## src/rtl/circle_seg_pkg.sv

```systemverilog
// Shared segment patterns and animation mode encoding for the circle display driver.
package circle_seg_pkg;

   // {dp, g, f, e, d, c, b, a}
   localparam logic [7:0] SEG_TOP = 8'b0110_0011;
   localparam logic [7:0] SEG_BOT = 8'b0101_1100;
   localparam logic [7:0] SEG_OFF = 8'b0000_0000;

   typedef enum logic [1:0] {
      MODE_STATIC = 2'd0,
      MODE_CHASE  = 2'd1,
      MODE_BOUNCE = 2'd2,
      MODE_BLANK  = 2'd3
   } circle_mode_t;

endpackage

```

## src/rtl/tick_div.sv

```systemverilog
// Synchronous prescaler: counts 0..DIV-1 while enabled, tick is the combinational wrap event.
module tick_div #(
   parameter int DIV = 2
) (
   input  logic clk,
   input  logic rst,
   input  logic en,
   input  logic clr,
   output logic tick
);

   localparam int CW = (DIV > 1) ? $clog2(DIV) : 1;
   localparam logic [CW-1:0] LAST = CW'(DIV - 1);

   logic [CW-1:0] cnt;

   assign tick = en && (cnt == LAST);

   always_ff @(posedge clk) begin
      if (rst || clr) begin
         cnt <= '0;
      end else if (tick) begin
         cnt <= '0;
      end else if (en) begin
         cnt <= cnt + 1'b1;
      end
   end

endmodule

```

## src/rtl/circle_chase_seg.sv

```systemverilog
// Animates a top/bottom circle across N_DIGITS multiplexed 7-segment digits with
// static, chase and bounce modes; one-hot digit scan and registered outputs.
module circle_chase_seg #(
   parameter int N_DIGITS = 4,
   parameter int SCAN_DIV = 50000,
   parameter int STEP_DIV = 12500000
) (
   input  logic                clk,
   input  logic                rst,
   input  logic                en,
   input  logic [1:0]          mode,
   input  logic                row,
   input  logic                dir,
   output logic [7:0]          seg_display,
   output logic [N_DIGITS-1:0] digit_sel,
   output logic                step_tick
);
   import circle_seg_pkg::*;

   localparam int NP = 2 * N_DIGITS;
   localparam int PW = $clog2(NP);
   localparam int SW = (N_DIGITS > 1) ? $clog2(N_DIGITS) : 1;
   localparam logic [PW-1:0] P_LAST = PW'(NP - 1);
   localparam logic [PW-1:0] P_N    = PW'(N_DIGITS);
   localparam logic [SW-1:0] S_LAST = SW'(N_DIGITS - 1);

   circle_mode_t  mode_e;
   logic [1:0]    mode_q;
   logic          mode_chg;
   logic          step_raw;
   logic          step_ev;
   logic          scan_tick;
   logic [PW-1:0] p;
   logic [PW-1:0] p_nxt;
   logic          bdir;
   logic          bdir_nxt;
   logic [SW-1:0] s;
   logic          lit_top;
   logic [SW-1:0] lit_digit;
   logic [7:0]    pat;

   assign mode_e   = circle_mode_t'(mode);
   assign mode_chg = (mode != mode_q);
   // A mode-change clear wins over a coincident step event.
   assign step_ev  = step_raw && !mode_chg;

   tick_div #(.DIV(SCAN_DIV)) u_scan_div (
      .clk  (clk),
      .rst  (rst),
      .en   (1'b1),
      .clr  (1'b0),
      .tick (scan_tick)
   );

   tick_div #(.DIV(STEP_DIV)) u_step_div (
      .clk  (clk),
      .rst  (rst),
      .en   (en),
      .clr  (mode_chg),
      .tick (step_raw)
   );

   // mode_q only tracks the input so no change is seen straight out of reset.
   always_ff @(posedge clk) begin
      mode_q <= mode;
   end

   always_comb begin
      p_nxt    = p;
      bdir_nxt = bdir;
      if (mode_chg) begin
         p_nxt    = '0;
         bdir_nxt = 1'b0;
      end else if (step_ev) begin
         case (mode_e)
            MODE_CHASE: begin
               if (dir) p_nxt = (p == '0) ? P_LAST : p - 1'b1;
               else     p_nxt = (p == P_LAST) ? '0 : p + 1'b1;
            end
            MODE_BOUNCE: begin
               if (!bdir) begin
                  if (p == P_LAST) begin
                     bdir_nxt = 1'b1;
                     p_nxt    = P_LAST - 1'b1;
                  end else begin
                     p_nxt = p + 1'b1;
                  end
               end else begin
                  if (p == '0) begin
                     bdir_nxt = 1'b0;
                     p_nxt    = PW'(1);
                  end else begin
                     p_nxt = p - 1'b1;
                  end
               end
            end
            default: ;
         endcase
      end
   end

   always_comb begin
      lit_top   = (p < P_N);
      lit_digit = lit_top ? SW'(p) : SW'(P_LAST - p);
      case (mode_e)
         MODE_STATIC: pat = row ? SEG_TOP : SEG_BOT;
         MODE_CHASE,
         MODE_BOUNCE: pat = (s == lit_digit) ? (lit_top ? SEG_TOP : SEG_BOT) : SEG_OFF;
         default:     pat = SEG_OFF;
      endcase
   end

   always_ff @(posedge clk) begin
      if (rst) begin
         p           <= '0;
         bdir        <= 1'b0;
         s           <= '0;
         step_tick   <= 1'b0;
         seg_display <= SEG_OFF;
         digit_sel   <= '0;
      end else begin
         p         <= p_nxt;
         bdir      <= bdir_nxt;
         step_tick <= step_ev;
         if (scan_tick) begin
            s <= (s == S_LAST) ? '0 : s + 1'b1;
         end
         if (en) begin
            seg_display <= pat;
            digit_sel   <= N_DIGITS'(1) << s;
         end else begin
            seg_display <= SEG_OFF;
            digit_sel   <= '0;
         end
      end
   end

endmodule
```

## config.mk

```make
export PLATFORM = ihp-sg13g2
export DESIGN_NAME = circle_chase_seg
export DESIGN_NICKNAME = d
export VERILOG_FILES = /design/src/rtl/circle_seg_pkg.sv /design/src/rtl/tick_div.sv /design/src/rtl/circle_chase_seg.sv
export SDC_FILE = /design/constraint.sdc
export NUM_CORES = 1
export LEC_CHECK = 0
export BUFFER_PORTS_ARGS = -buffer_cell sg13g2_buf_1
export CAP_MARGIN = 20
export CORE_UTILIZATION = 60
export DETAILED_ROUTE_END_ITERATION = 6
export PLACE_DENSITY_LB_ADDON = 0.08
export SLEW_MARGIN = 20
export SYNTH_ARGS = -nofsm -noshare
export SYNTH_HDL_FRONTEND = slang
export SYNTH_HIERARCHICAL = 1
export SYNTH_SLANG_ARGS = --single-unit
export TNS_END_PERCENT = 20
```

## constraint.sdc

```tcl
create_clock -name clk -period 1.9 [get_ports clk]
set_clock_uncertainty 0.1 [all_clocks]
set_input_delay 0.38 -clock clk [delete_from_list [all_inputs] [get_ports clk]]
set_output_delay 0.38 -clock clk [all_outputs]
set_load 0.005 [all_outputs]
```

==> impl_results.md, run 1 <==
- Result of the run: complete, no violations
- Clock latency of the later-clocked register in the worst-skew pair: 0.23 ns
- Final critical-path share of the clock period: roughly four fifths
- XOR/XNOR share of the synthesized area: between 10% and 20%
- Endpoint arrival time on the critical path: about 1.6 ns
- Yosys warning total: 5
- CTS max path bufs: 2
- Leakage component of the power: between 200 and 250 nW
- Type of origin of the critical path: register
- Buffer type at the clock tree root: sg13g2_buf_4
- CTS tree: built
- Clock Sinks: 56
- Max_slew headroom: 83.9%
- Total power draw: just over 2 mW
- Area share of and/or/nand/nor cells after synthesis: a little over a quarter
- Cell count after placement: 404
- Die height: approximately 130 um
- Flop2flop setup slack: between 0.3 and 0.4 ns
- Number of distinct library cells after synthesis: 38
- Setup crit start: u_step_div/cnt[11]
- Maximum number of pins on one net before global-route repair: 9
- Worst reg2reg path startpoint: u_step_div/cnt[11]
- Antenna violations before repair: 0
- DRT Metal2 WL: between 4000 and 5000 um
- Worst Setup EP: p[0]
- Drt total wl: about 8200 um
- Power per cell area: ~330 nW/um^2
- Global route overflow: 0
- Sum of net half-perimeters after detailed placement: ~6400 um
- Final net count: 422
- Via count of the first global-routing pass: 2,339
- Max-slew violations: 0
- Cell Chain, Critical Path: and4_1, nand2_1, nor4_2, inv_1, nor2_1, xnor2_1, nor2_1
- Total clock buffers created by CTS: 9
- Average wire per cell in the routed design: ~20 um
- Area of the die: ~17,000 um^2
- Length of routed Metal3 wiring: 3280 um
- Dominant combinational cell family by area after synthesis: simple AND/OR/NAND/NOR gates
- Reg-to-Reg End: p[0]
- Metal4 wire length: 107 um
- Clock transition at path regs: ~0.050 ns
- Total of endpoints with negative setup slack in the final report: 0
- Diodes inserted: 0
- Share of layout cells above drive strength 1: around 4.6%
- Via density: 5.81
- Top cell type's share of synthesized area: 48.6%
- Initial Util: between 60% and 70%
- Highest cell delay on the worst timing path: approximately 0.29 ns
- First-pass GRT wire length: approximately 14,000 um
- Initial detailed-routing violation count: about 170
- Count of buffers added by post-CTS timing repair for setup: 0
- I/O Pins: 20
- Most used cells in the layout excluding fill and tap cells: 61 x sg13g2_tiehi, 56 x sg13g2_dfrbpq_1, 36 x sg13g2_nor2_1
- Number of non-filler instances in the completed layout: slightly above 400
- Post-CTS Resized: 0
- Synthesis-to-layout area growth: 9.77%
- Prevailing post-synth register cell: sg13g2_dfrbpq_1
- Compound-cell area share of the yosys netlist: between 7 and 8%
- Flop and latch count out of synthesis: 56
- R2r worst-path depth: 7
- Top cells by area, synth: sg13g2_dfrbpq_1 49%, sg13g2_xnor2_1 6.9%, sg13g2_nor2_1 4.6%
- Post-synthesis instance area: ~5600 um^2
- Pre-CTS worst setup slack: around 0.22 ns
- Routability congestion estimate from global placement: 0.469
- Logic depth of the worst path, buffers included: 7
- Top Family by Delay on Critical Path: simple AND/OR/NAND/NOR gates
- Total Neg Setup Slack: 0 ns
- Synth Area per Inst: around 17 um^2
- Via Count: roughly 2,400
- Number of H-tree levels: 3
- Worst Tran Pin Value: roughly 0.40 ns
- Final Hold Violating Endpoints: 0
- Pins over their fanout limit: 0
- Worst Slack Setup Final: around 0.36 ns
- Share of synthesized area occupied by flip-flops and latches: slightly below 50%
- GRT Total Usage: approximately 6.7%
- Time the worst path needs with I/O delays and setup: roughly 1.5 ns
- Number of search-and-repair iterations in the first detailed-routing pass: 4
- Final standard cell utilization of the core: roughly 70%
- Most common cell after layout, fill and taps aside: sg13g2_tiehi
- Most Frequent Cell on Critical Path: sg13g2_nor2_1
- Class of the worst hold path: reg -> reg
- Die outline width: 132 um
- Crit. End Element: register
- Port Buf Inserts: 18
- Number of max-capacitance violations reported: 0
- Site Rows: 25
- Worst path required time: about 1.9 ns
- Core area: between 9000 and 10,000 um^2
- DRC Markers: 0
- Fmax: 0.649 GHz
- Cell with the biggest individual delay on the critical path: sg13g2_nor4_2
- Hold-fix buffers at CTS: 0
- Number of buffers and inverters on the critical path: 1
- Num tapcells: 0
- Setup repair after global routing missed its margin: no
- Worst voltage drop across the vdd grid: about 3.4 mV
- Antenna violation net count after detailed routing: 0
- Path type of the worst setup path: reg -> reg
- Proportion of synthesized area in mux cells: less than 1%
- Top cell type by total area after synthesis: sg13g2_dfrbpq_1
- Crit-path max FO: 7
- Number of instances in the synthesized netlist: approximately 330
## sequential cells by signal, indices dropped and copies added, names as in the netlist
| register | count |
|---|---|
| bdir | 1 |
| mode_q | 2 |
| p | 3 |
| u_step_div/cnt | 24 |
| u_scan_div/cnt | 16 |
| seg_display | 3 |
| s | 2 |
| digit_sel | 4 |
| step_tick | 1 |
## Yosys cell counts (4+ instances only)
cell	instances
sg13g2_dfrbpq_1	56
sg13g2_and4_1	5
sg13g2_xnor2_1	27
sg13g2_buf_8	4
sg13g2_nand2_1	19
sg13g2_nor2b_1	11
sg13g2_inv_1	11
sg13g2_o21ai_1	14
sg13g2_nor2_1	36
sg13g2_a21oi_1	8
sg13g2_or3_1	4
sg13g2_buf_1	9
sg13g2_and2_1	4
sg13g2_and3_1	5
sg13g2_nor4_1	8
sg13g2_buf_4	5
sg13g2_xor2_1	12
sg13g2_nor3_1	18
sg13g2_nand4_1	19
sg13g2_a221oi_1	11
sg13g2_nand3_1	13
## stage by stage
| stage | cell area, um^2 | hold slack [ns] |
|---|---|---|
| 4_1_cts | 6200 | 0.214 |
| 6_report | 6200 | 0.217 |
| 2_1_floorplan | 6070 | 0.174 |
| 5_1_grt | 6200 | 0.205 |
| 3_3_place_gp | 6070 | 0.210 |
| 3_5_place_dp | 6070 | 0.207 |
## cell families (layout without fill, tap and decap cells)
group / Yosys count / after routing
AND/OR/NAND/NOR: 160 / 160
flip-flops: 56 / 56
buffers and inverters: 32 / 55
AO/OA/AOI/OAI: 39 / 39
other: 4 / 63
multiplexers: 1 / 1
XOR/XNOR: 39 / 39
## final cells by class
cell class	count	area, um^2
fillers	453	2920
tie cells	63	457
repair buffers	35	258
multi-input cells	239	2550
inverters	11	59.9
clock buffers	9	131
flip-flops and latches	56	2740
## how the worst min path moves through the flow
| stage | start | end | slack [ns] | cells past startpoint |
|---|---|---|---|---|
| after floorplan | s[1] | digit_sel[0] | 0.17 | 1 |
| after global placement | u_scan_div/cnt[15] | u_scan_div/cnt[15] | 0.21 | 2 |
| after detailed placement | s[1] | digit_sel[0] | 0.21 | 1 |
| after CTS | mode[0] | mode_q[0] | 0.21 | 1 |
| after global routing | mode[0] | mode_q[0] | 0.21 | 1 |
| final | s[1] | digit_sel[0] | 0.22 | 1 |
## metal layers
metal	share of wire, %	global-route usage (%)	vias up
Metal1	-	-	1307
Metal2	59	18.4	1060
Metal3	40	9.74	32
Metal4	1.3	0	0
Metal5	0	0	-
## report_power, final
part / switching [mW] / internal [mW]
logic: 0.0419 / 0.0190
clock network: 0.233 / 0.175
registers: 0.00387 / 1.60
total: 0.279 / 1.79
No activity file was read; power rests on OpenSTA's default activity.
==> run 2: changes to the inputs <==
--- a/config.mk
+++ b/config.mk
@@ -7,7 +7,7 @@
 export LEC_CHECK = 0
 export BUFFER_PORTS_ARGS = -buffer_cell sg13g2_buf_1
 export CAP_MARGIN = 20
-export CORE_UTILIZATION = 60
+export CORE_UTILIZATION = 54
 export DETAILED_ROUTE_END_ITERATION = 6
 export PLACE_DENSITY_LB_ADDON = 0.08
 export SLEW_MARGIN = 20
==> constraint.sdc (replaced) <==
create_clock -name clk -period 1.3 [get_ports clk]
set_clock_uncertainty 0.1 [all_clocks]
set_input_delay 0.26 -clock clk [delete_from_list [all_inputs] [get_ports clk]]
set_output_delay 0.26 -clock clk [all_outputs]
set_load 0.005 [all_outputs]
==> run 2 against run 1 <==
Compared with the run above: the flow now finishes with violations (negative setup slack); core utilization down 1.5 points; non-clock buffer count is 52 higher; count of clock-buffer cells in the layout stayed put; die area up 8.1%; sequential power rose by 46%; via count grew 6.7%; clock power grew 49%; hold slack worse by 0.081 ns; power grew 47%.
==> impl_results.md, run 2 (synthesis gave the netlist of run 1 again) <==
- Result of the run: complete, but fails checks
- Violations in the final reports: negative setup slack
- Core area: 10,000 um^2
- Crit. End Element: register
- Total clock buffers created by CTS: 9
- GRT Total Usage: 6.71%
- Max_slew headroom: between 90% and 100%
- Reg-to-Reg End: u_step_div/cnt[23]
- Fraction of power consumed by sequential logic: 76.9%
- Clock Sinks: 56
- Switching Fraction: between 10 and 15%
- Crit-path max FO: 6
- Worst Tran Pin Value: roughly 0.21 ns
- Antenna violations before repair: 0
- Max-slew violations: 0
- Flop2flop setup slack: -0.008 ns
- First-pass GRT wire length: approximately 15,000 um
- Area of the die: between 15,000 and 20,000 um^2
- Power per cell area: roughly 460 nW/um^2
- Sum of net half-perimeters after detailed placement: between 6000 and 7000 um
- Endpoint arrival time on the critical path: between 1 and 1.5 ns
- Biggest register: u_step_div/cnt
- Final net count: ~470
- CTS max path bufs: 2
- Hold path start: row
- Total power draw: ~3.0 mW
- Worst reg2reg path startpoint: u_step_div/cnt[13]
- Die height: between 100 and 150 um
- Worst voltage drop across the vdd grid: ~3.7 mV
- Cell Chain, Critical Path: buf_1, and4_2, nand4_1, or3_2, a221oi_1
- Num tapcells: 0
- Path type of the worst setup path: reg -> reg
- Highest cell delay on the worst timing path: roughly 0.24 ns
- R2r worst-path depth: 5
- Number of H-tree levels: 3
- Diodes inserted: 0
- Pins over their fanout limit: 0
- Registers with the most flip-flops: u_step_div/cnt (24), u_scan_div/cnt (16), digit_sel (4)
- DRC Markers: 0
- Hold-fix buffers at CTS: 0
- Drt total wl: about 9000 um
- Die outline width: approximately 140 um
- Setup repair after global routing missed its margin: yes
- Via density: approximately 5.5
- Antenna violation net count after detailed routing: 0
- End point of the worst hold path: seg_display[5]
- I/O Pins: 20
- Worst Slack Setup Final: -0.00812 ns
- Most common cell after layout, fill and taps aside: sg13g2_buf_1
- Number of stages on the worst hold path: 2
- Final Hold Violating Endpoints: 0
- Number of max-capacitance violations reported: 0
- Port Buf Inserts: 18
- Average wire per cell in the routed design: approximately 20 um
- Share of power burned in the clock network: around a fifth
- Number of search-and-repair iterations in the first detailed-routing pass: 4
- Cell with the biggest individual delay on the critical path: sg13g2_and4_2
- Final worst hold slack: ~0.14 ns
- CTS tree: built
- Class of the worst hold path: in -> reg
- Buffer type at the clock tree root: sg13g2_buf_4
- Leakage component of the power: between 200 and 250 nW
- Global route overflow: 0
- Power Internal: between 2 and 3 mW
- Flip-flop count of the largest register, all copies and words added: 24
- Type of origin of the critical path: register
- Clock latency of the later-clocked register in the worst-skew pair: approximately 0.23 ns
- Part of the total power dissipated in combinational logic: between 3 and 4%
- Total of endpoints with negative setup slack in the final report: 1
- Instance area at placement: ~6400 um^2
- Clock transition at path regs: approximately 0.06 ns
- Via count of the first global-routing pass: around 2,500
- Synthesis-to-layout area growth: 17.8%
- Initial Util: 56.5%
- Design Area, Final: 6650 um^2
- Maximum number of pins on one net before global-route repair: 9
- Share of layout cells above drive strength 1: approximately 9%
- Fmax: 0.764 GHz
- Worst path required time: between 1 and 1.5 ns
- Routability congestion estimate from global placement: 0.493
- Time the worst path needs with I/O delays and setup: 1.31 ns
- Fill cells: 527
- Net switching power figure: around 420 uW
- Via Count: between 2,000 and 3,000
- Initial detailed-routing violation count: ~160
- Final critical-path share of the clock period: 101%
- Site Rows: 26
- Most used cells in the layout excluding fill and tap cells: 76 x sg13g2_buf_1, 61 x sg13g2_tiehi, 48 x sg13g2_dfrbpq_1
==> run 2: final cells by class <==
class | count | area (um^2) | area share [%]
multi-input combinational | 239 | 2570 | 38.6
sequential | 56 | 2760 | 41.5
inverter | 11 | 61.7 | 0.928
tie | 63 | 457 | 6.88
timing repair buffer | 87 | 677 | 10.2
clock buffer | 9 | 131 | 1.96
==> run 2: power by group through the flow <==
stage | combinational [mW] | sequential [mW] | clock, mW
2_1_floorplan | 0.0695 | 2.37 | 0
3_3_place_gp | 0.0911 | 2.37 | 0
3_5_place_dp | 0.0924 | 2.37 | 0
4_1_cts | 0.0927 | 2.33 | 0.634
5_1_grt | 0.109 | 2.33 | 0.690
6_report | 0.0958 | 2.34 | 0.607
==> run 2: critical path: cells and delay by family, from the launching register on <==
kind / cells / cell delay, ns
and+or+nand+nor: 3 / 0.58
DFF: 1 / 0.19
AOI/OAI and AO/OA: 1 / 0.15
buffers and inverters: 1 / 0.14
==> run 2: what timing repair did <==
action / 4_1_cts / 5_1_grt
pin swaps: 4 / 3
gates resized for setup: 4 / 9
setup buffers: 1 / 7
setup endpoints to repair: 12 / 29
==> run 2: worst max path at each step <==
stage | from | to | slack [ns]
final | u_step_div/cnt[13] | u_step_div/cnt[23] | -0.008
after global routing | u_step_div/cnt[2] | bdir | -0.09
after CTS | u_step_div/cnt[13] | u_step_div/cnt[19] | 0.005
after detailed placement | en | u_step_div/cnt[12] | -0.1
after global placement | en | u_step_div/cnt[12] | -0.03
after floorplan | en | bdir | -0.07
==> run 2: per-layer routing <==
layer | wire length (um) | global-route usage, %
Metal3 | 3650 | 9.66
Metal2 | 5210 | 18.3
Metal5 | 0 | 0
Metal4 | 167 | 0
==> run 2: through the flow <==
stage                     worst slack, ns  std cells  TNS [ns]  util (%)
after global routing              -0.0855        465    -0.956      66.5
final                            -0.00812        465  -0.00812      66.5
after detailed placement          -0.0959        448    -0.763      64.3
after CTS                         0.00550        458         0      65.8
after floorplan                   -0.0699        390    -0.232         -
after global placement            -0.0280        448    -0.119      64.3
==> run 3: changes to the inputs <==
--- a/config.mk
+++ b/config.mk
@@ -9,10 +9,10 @@
 export CAP_MARGIN = 20
 export CORE_UTILIZATION = 54
 export DETAILED_ROUTE_END_ITERATION = 6
-export PLACE_DENSITY_LB_ADDON = 0.08
+export PLACE_DENSITY_LB_ADDON = 0.05
 export SLEW_MARGIN = 20
 export SYNTH_ARGS = -nofsm -noshare
 export SYNTH_HDL_FRONTEND = slang
 export SYNTH_HIERARCHICAL = 1
 export SYNTH_SLANG_ARGS = --single-unit
-export TNS_END_PERCENT = 20
+export TNS_END_PERCENT = 100
==> constraint.sdc (replaced) <==
create_clock -name clk -period 1.3 [get_ports clk]
set_clock_uncertainty 0.1 [all_clocks]
set_input_delay 0.325 -clock clk [delete_from_list [all_inputs] [get_ports clk]]
set_output_delay 0.325 -clock clk [all_outputs]
set_load 0.005 [all_outputs]
==> run 3 against run 2 <==
Compared with the run above: the flow still finishes with violations (negative setup slack); final cell count shrank 0.22%; first-iteration DRC count up 11%; register-to-register slack about the same; clock power down 2%; largest power group unchanged.
==> impl_results.md, run 3 (synthesis gave the netlist of run 1 again) <==
- Flip-flop count of the largest register, all copies and words added: 24
- Time the worst path needs with I/O delays and setup: around 1.3 ns
- Buffer type at the clock tree root: sg13g2_buf_4
- Antenna violations before repair: 0
- Via density: 5.48
- Leakage component of the power: about 230 nW
- Max-slew violations: 0
- Number of non-filler instances in the completed layout: around 460
- Result of the run: complete, but fails checks
- Share of layout cells above drive strength 1: a little over a tenth
- Average wire per cell in the routed design: ~19 um
- Top Family by Delay on Critical Path: simple AND/OR/NAND/NOR gates
- Worst voltage drop across the vdd grid: about 2.7 mV
- Biggest register: u_step_div/cnt
- Diodes inserted: 0
- Number of stages on the worst hold path: 1
- Number of H-tree levels: 3
- Worst path required time: about 1.3 ns
- Crit-path max FO: 5
- Endpoint arrival time on the critical path: between 1 and 1.5 ns
- Final critical-path share of the clock period: 100%
- Cell count after placement: about 450
- Total clock buffers created by CTS: 9
- Most common cell after layout, fill and taps aside: sg13g2_buf_1
- Hold-fix buffers at CTS: 0
- R2r worst-path depth: 8
- Antenna violation net count after detailed routing: 0
- Type of origin of the critical path: register
- Cell with the biggest individual delay on the critical path: sg13g2_dfrbpq_1
- Violations in the final reports: negative setup slack
- Registers with the most flip-flops: u_step_div/cnt (24), u_scan_div/cnt (16), digit_sel (4)
- Final Hold Violating Endpoints: 0
- Setup repair after global routing missed its margin: yes
- Maximum number of pins on one net before global-route repair: 9
- Global route overflow: 0
- First-pass GRT wire length: roughly 14,000 um
- Die outline width: between 100 and 150 um
- Initial detailed-routing violation count: 180
- Highest cell delay on the worst timing path: between 0.15 and 0.2 ns
- Pins over their fanout limit: 0
- Crit. End Element: register
- Power per cell area: roughly 450 nW/um^2
- Drt total wl: 8770 um
- Synthesis-to-layout area growth: 18.7%
- Port Buf Inserts: 18
- Clock latency of the later-clocked register in the worst-skew pair: 0.24 ns
- Number of max-capacitance violations reported: 0
- Via Count: 2,544
- Initial Util: between 50% and 60%
- Clock transition at path regs: around 0.050 ns
- Total of endpoints with negative setup slack in the final report: 1
- Sum of net half-perimeters after detailed placement: about 6700 um
- Clock Sinks: between 50 and 60
- Most used cells in the layout excluding fill and tap cells: 70 x sg13g2_buf_1, 61 x sg13g2_tiehi, 50 x sg13g2_dfrbpq_1
- CTS tree: built
- Path type of the worst setup path: reg -> reg
- Routability congestion estimate from global placement: slightly above 0.5
- Core area: ~10,000 um^2
- Class of the worst hold path: in -> reg
- Total power draw: ~3 mW
- Cell Chain, Critical Path: and4_1, nand3_1, nor4_2, buf_2, nand4_1, nand2_1, a22oi_1, nor2_1
- CTS max path bufs: 2
- Logic depth of the worst path, buffers included: 8
- Via count of the first global-routing pass: 2,508
- DRC Markers: 0
- Num tapcells: 0
- Site Rows: 26
- Final net count: 473
- Fmax: between 0.7 and 0.8 GHz
- Area of the die: about 19,000 um^2
- Number of buffers and inverters on the critical path: 1
- GRT Total Usage: under 10%
- I/O Pins: 20
- Number of search-and-repair iterations in the first detailed-routing pass: 4
- Worst Slack Setup Final: -0.00407 ns
- Worst Tran Pin Value: approximately 0.20 ns
- Max_slew headroom: between 90% and 100%
- Die height: 137 um
## run 3: changes by cell type in the layout (fill, tap and decap cells not counted), sizes merged
cell | previous run | this run
buf | 96 | 95
## run 3: repair_timing
action	CTS	global route
setup endpoints to repair	4	39
pin swaps	5	6
gates cloned	0	0
gates resized for setup	5	19
setup buffers	0	4
## run 3: power by group
part / total [mW] / switching, mW / internal, mW
sequential: 2.34 / 0.00500 / 2.33
clock: 0.596 / 0.341 / 0.255
combinational: 0.102 / 0.0659 / 0.0361
## run 3: layout make-up
class	count	area, um^2
Inverter	11	61.7
Multi-Input combinational cell	239	2580
Tie cell	63	457
Fill cell	495	3300
Clock buffer	9	131
Sequential cell	56	2750
Timing Repair Buffer	86	724
## run 3: stage by stage
| step | instance area (um^2) | hold slack (ns) | setup WS [ns] | util (%) | setup TNS, ns |
|---|---|---|---|---|---|
| 2_1_floorplan | 6090 | 0.174 | -0.135 | - | -0.484 |
| 3_3_place_gp | 6460 | 0.185 | -0.0867 | 64.6 | -1.50 |
| 3_5_place_dp | 6460 | 0.187 | -0.125 | 64.6 | -2.18 |
| 4_1_cts | 6600 | 0.118 | 0.00235 | 66.0 | 0 |
| 5_1_grt | 6700 | 0.108 | -0.0737 | 67.0 | -1.12 |
| 6_report | 6700 | 0.127 | -0.00407 | 67.0 | -0.00407 |
## run 3: worst paths after layout
kind,start,endpoint,slack [ns]
hold reg to reg,s[1],digit_sel[0],0.21
setup / recovery,u_step_div/cnt[1],bdir,-0.004
setup reg to reg,u_step_div/cnt[1],bdir,-0.004
hold / removal,mode[1],mode_q[1],0.13
## run 3: per-layer routing
metal   wire length (um)  part of all wire [%]  vias up  global-route usage [%]
Metal4               235                   2.7        0                       0
Metal5                 0                     0        -                       0
Metal2              4960                    57     1082                    17.2
Metal3              3570                    41       52                    9.46
Metal1                 -                     -     1410                       -
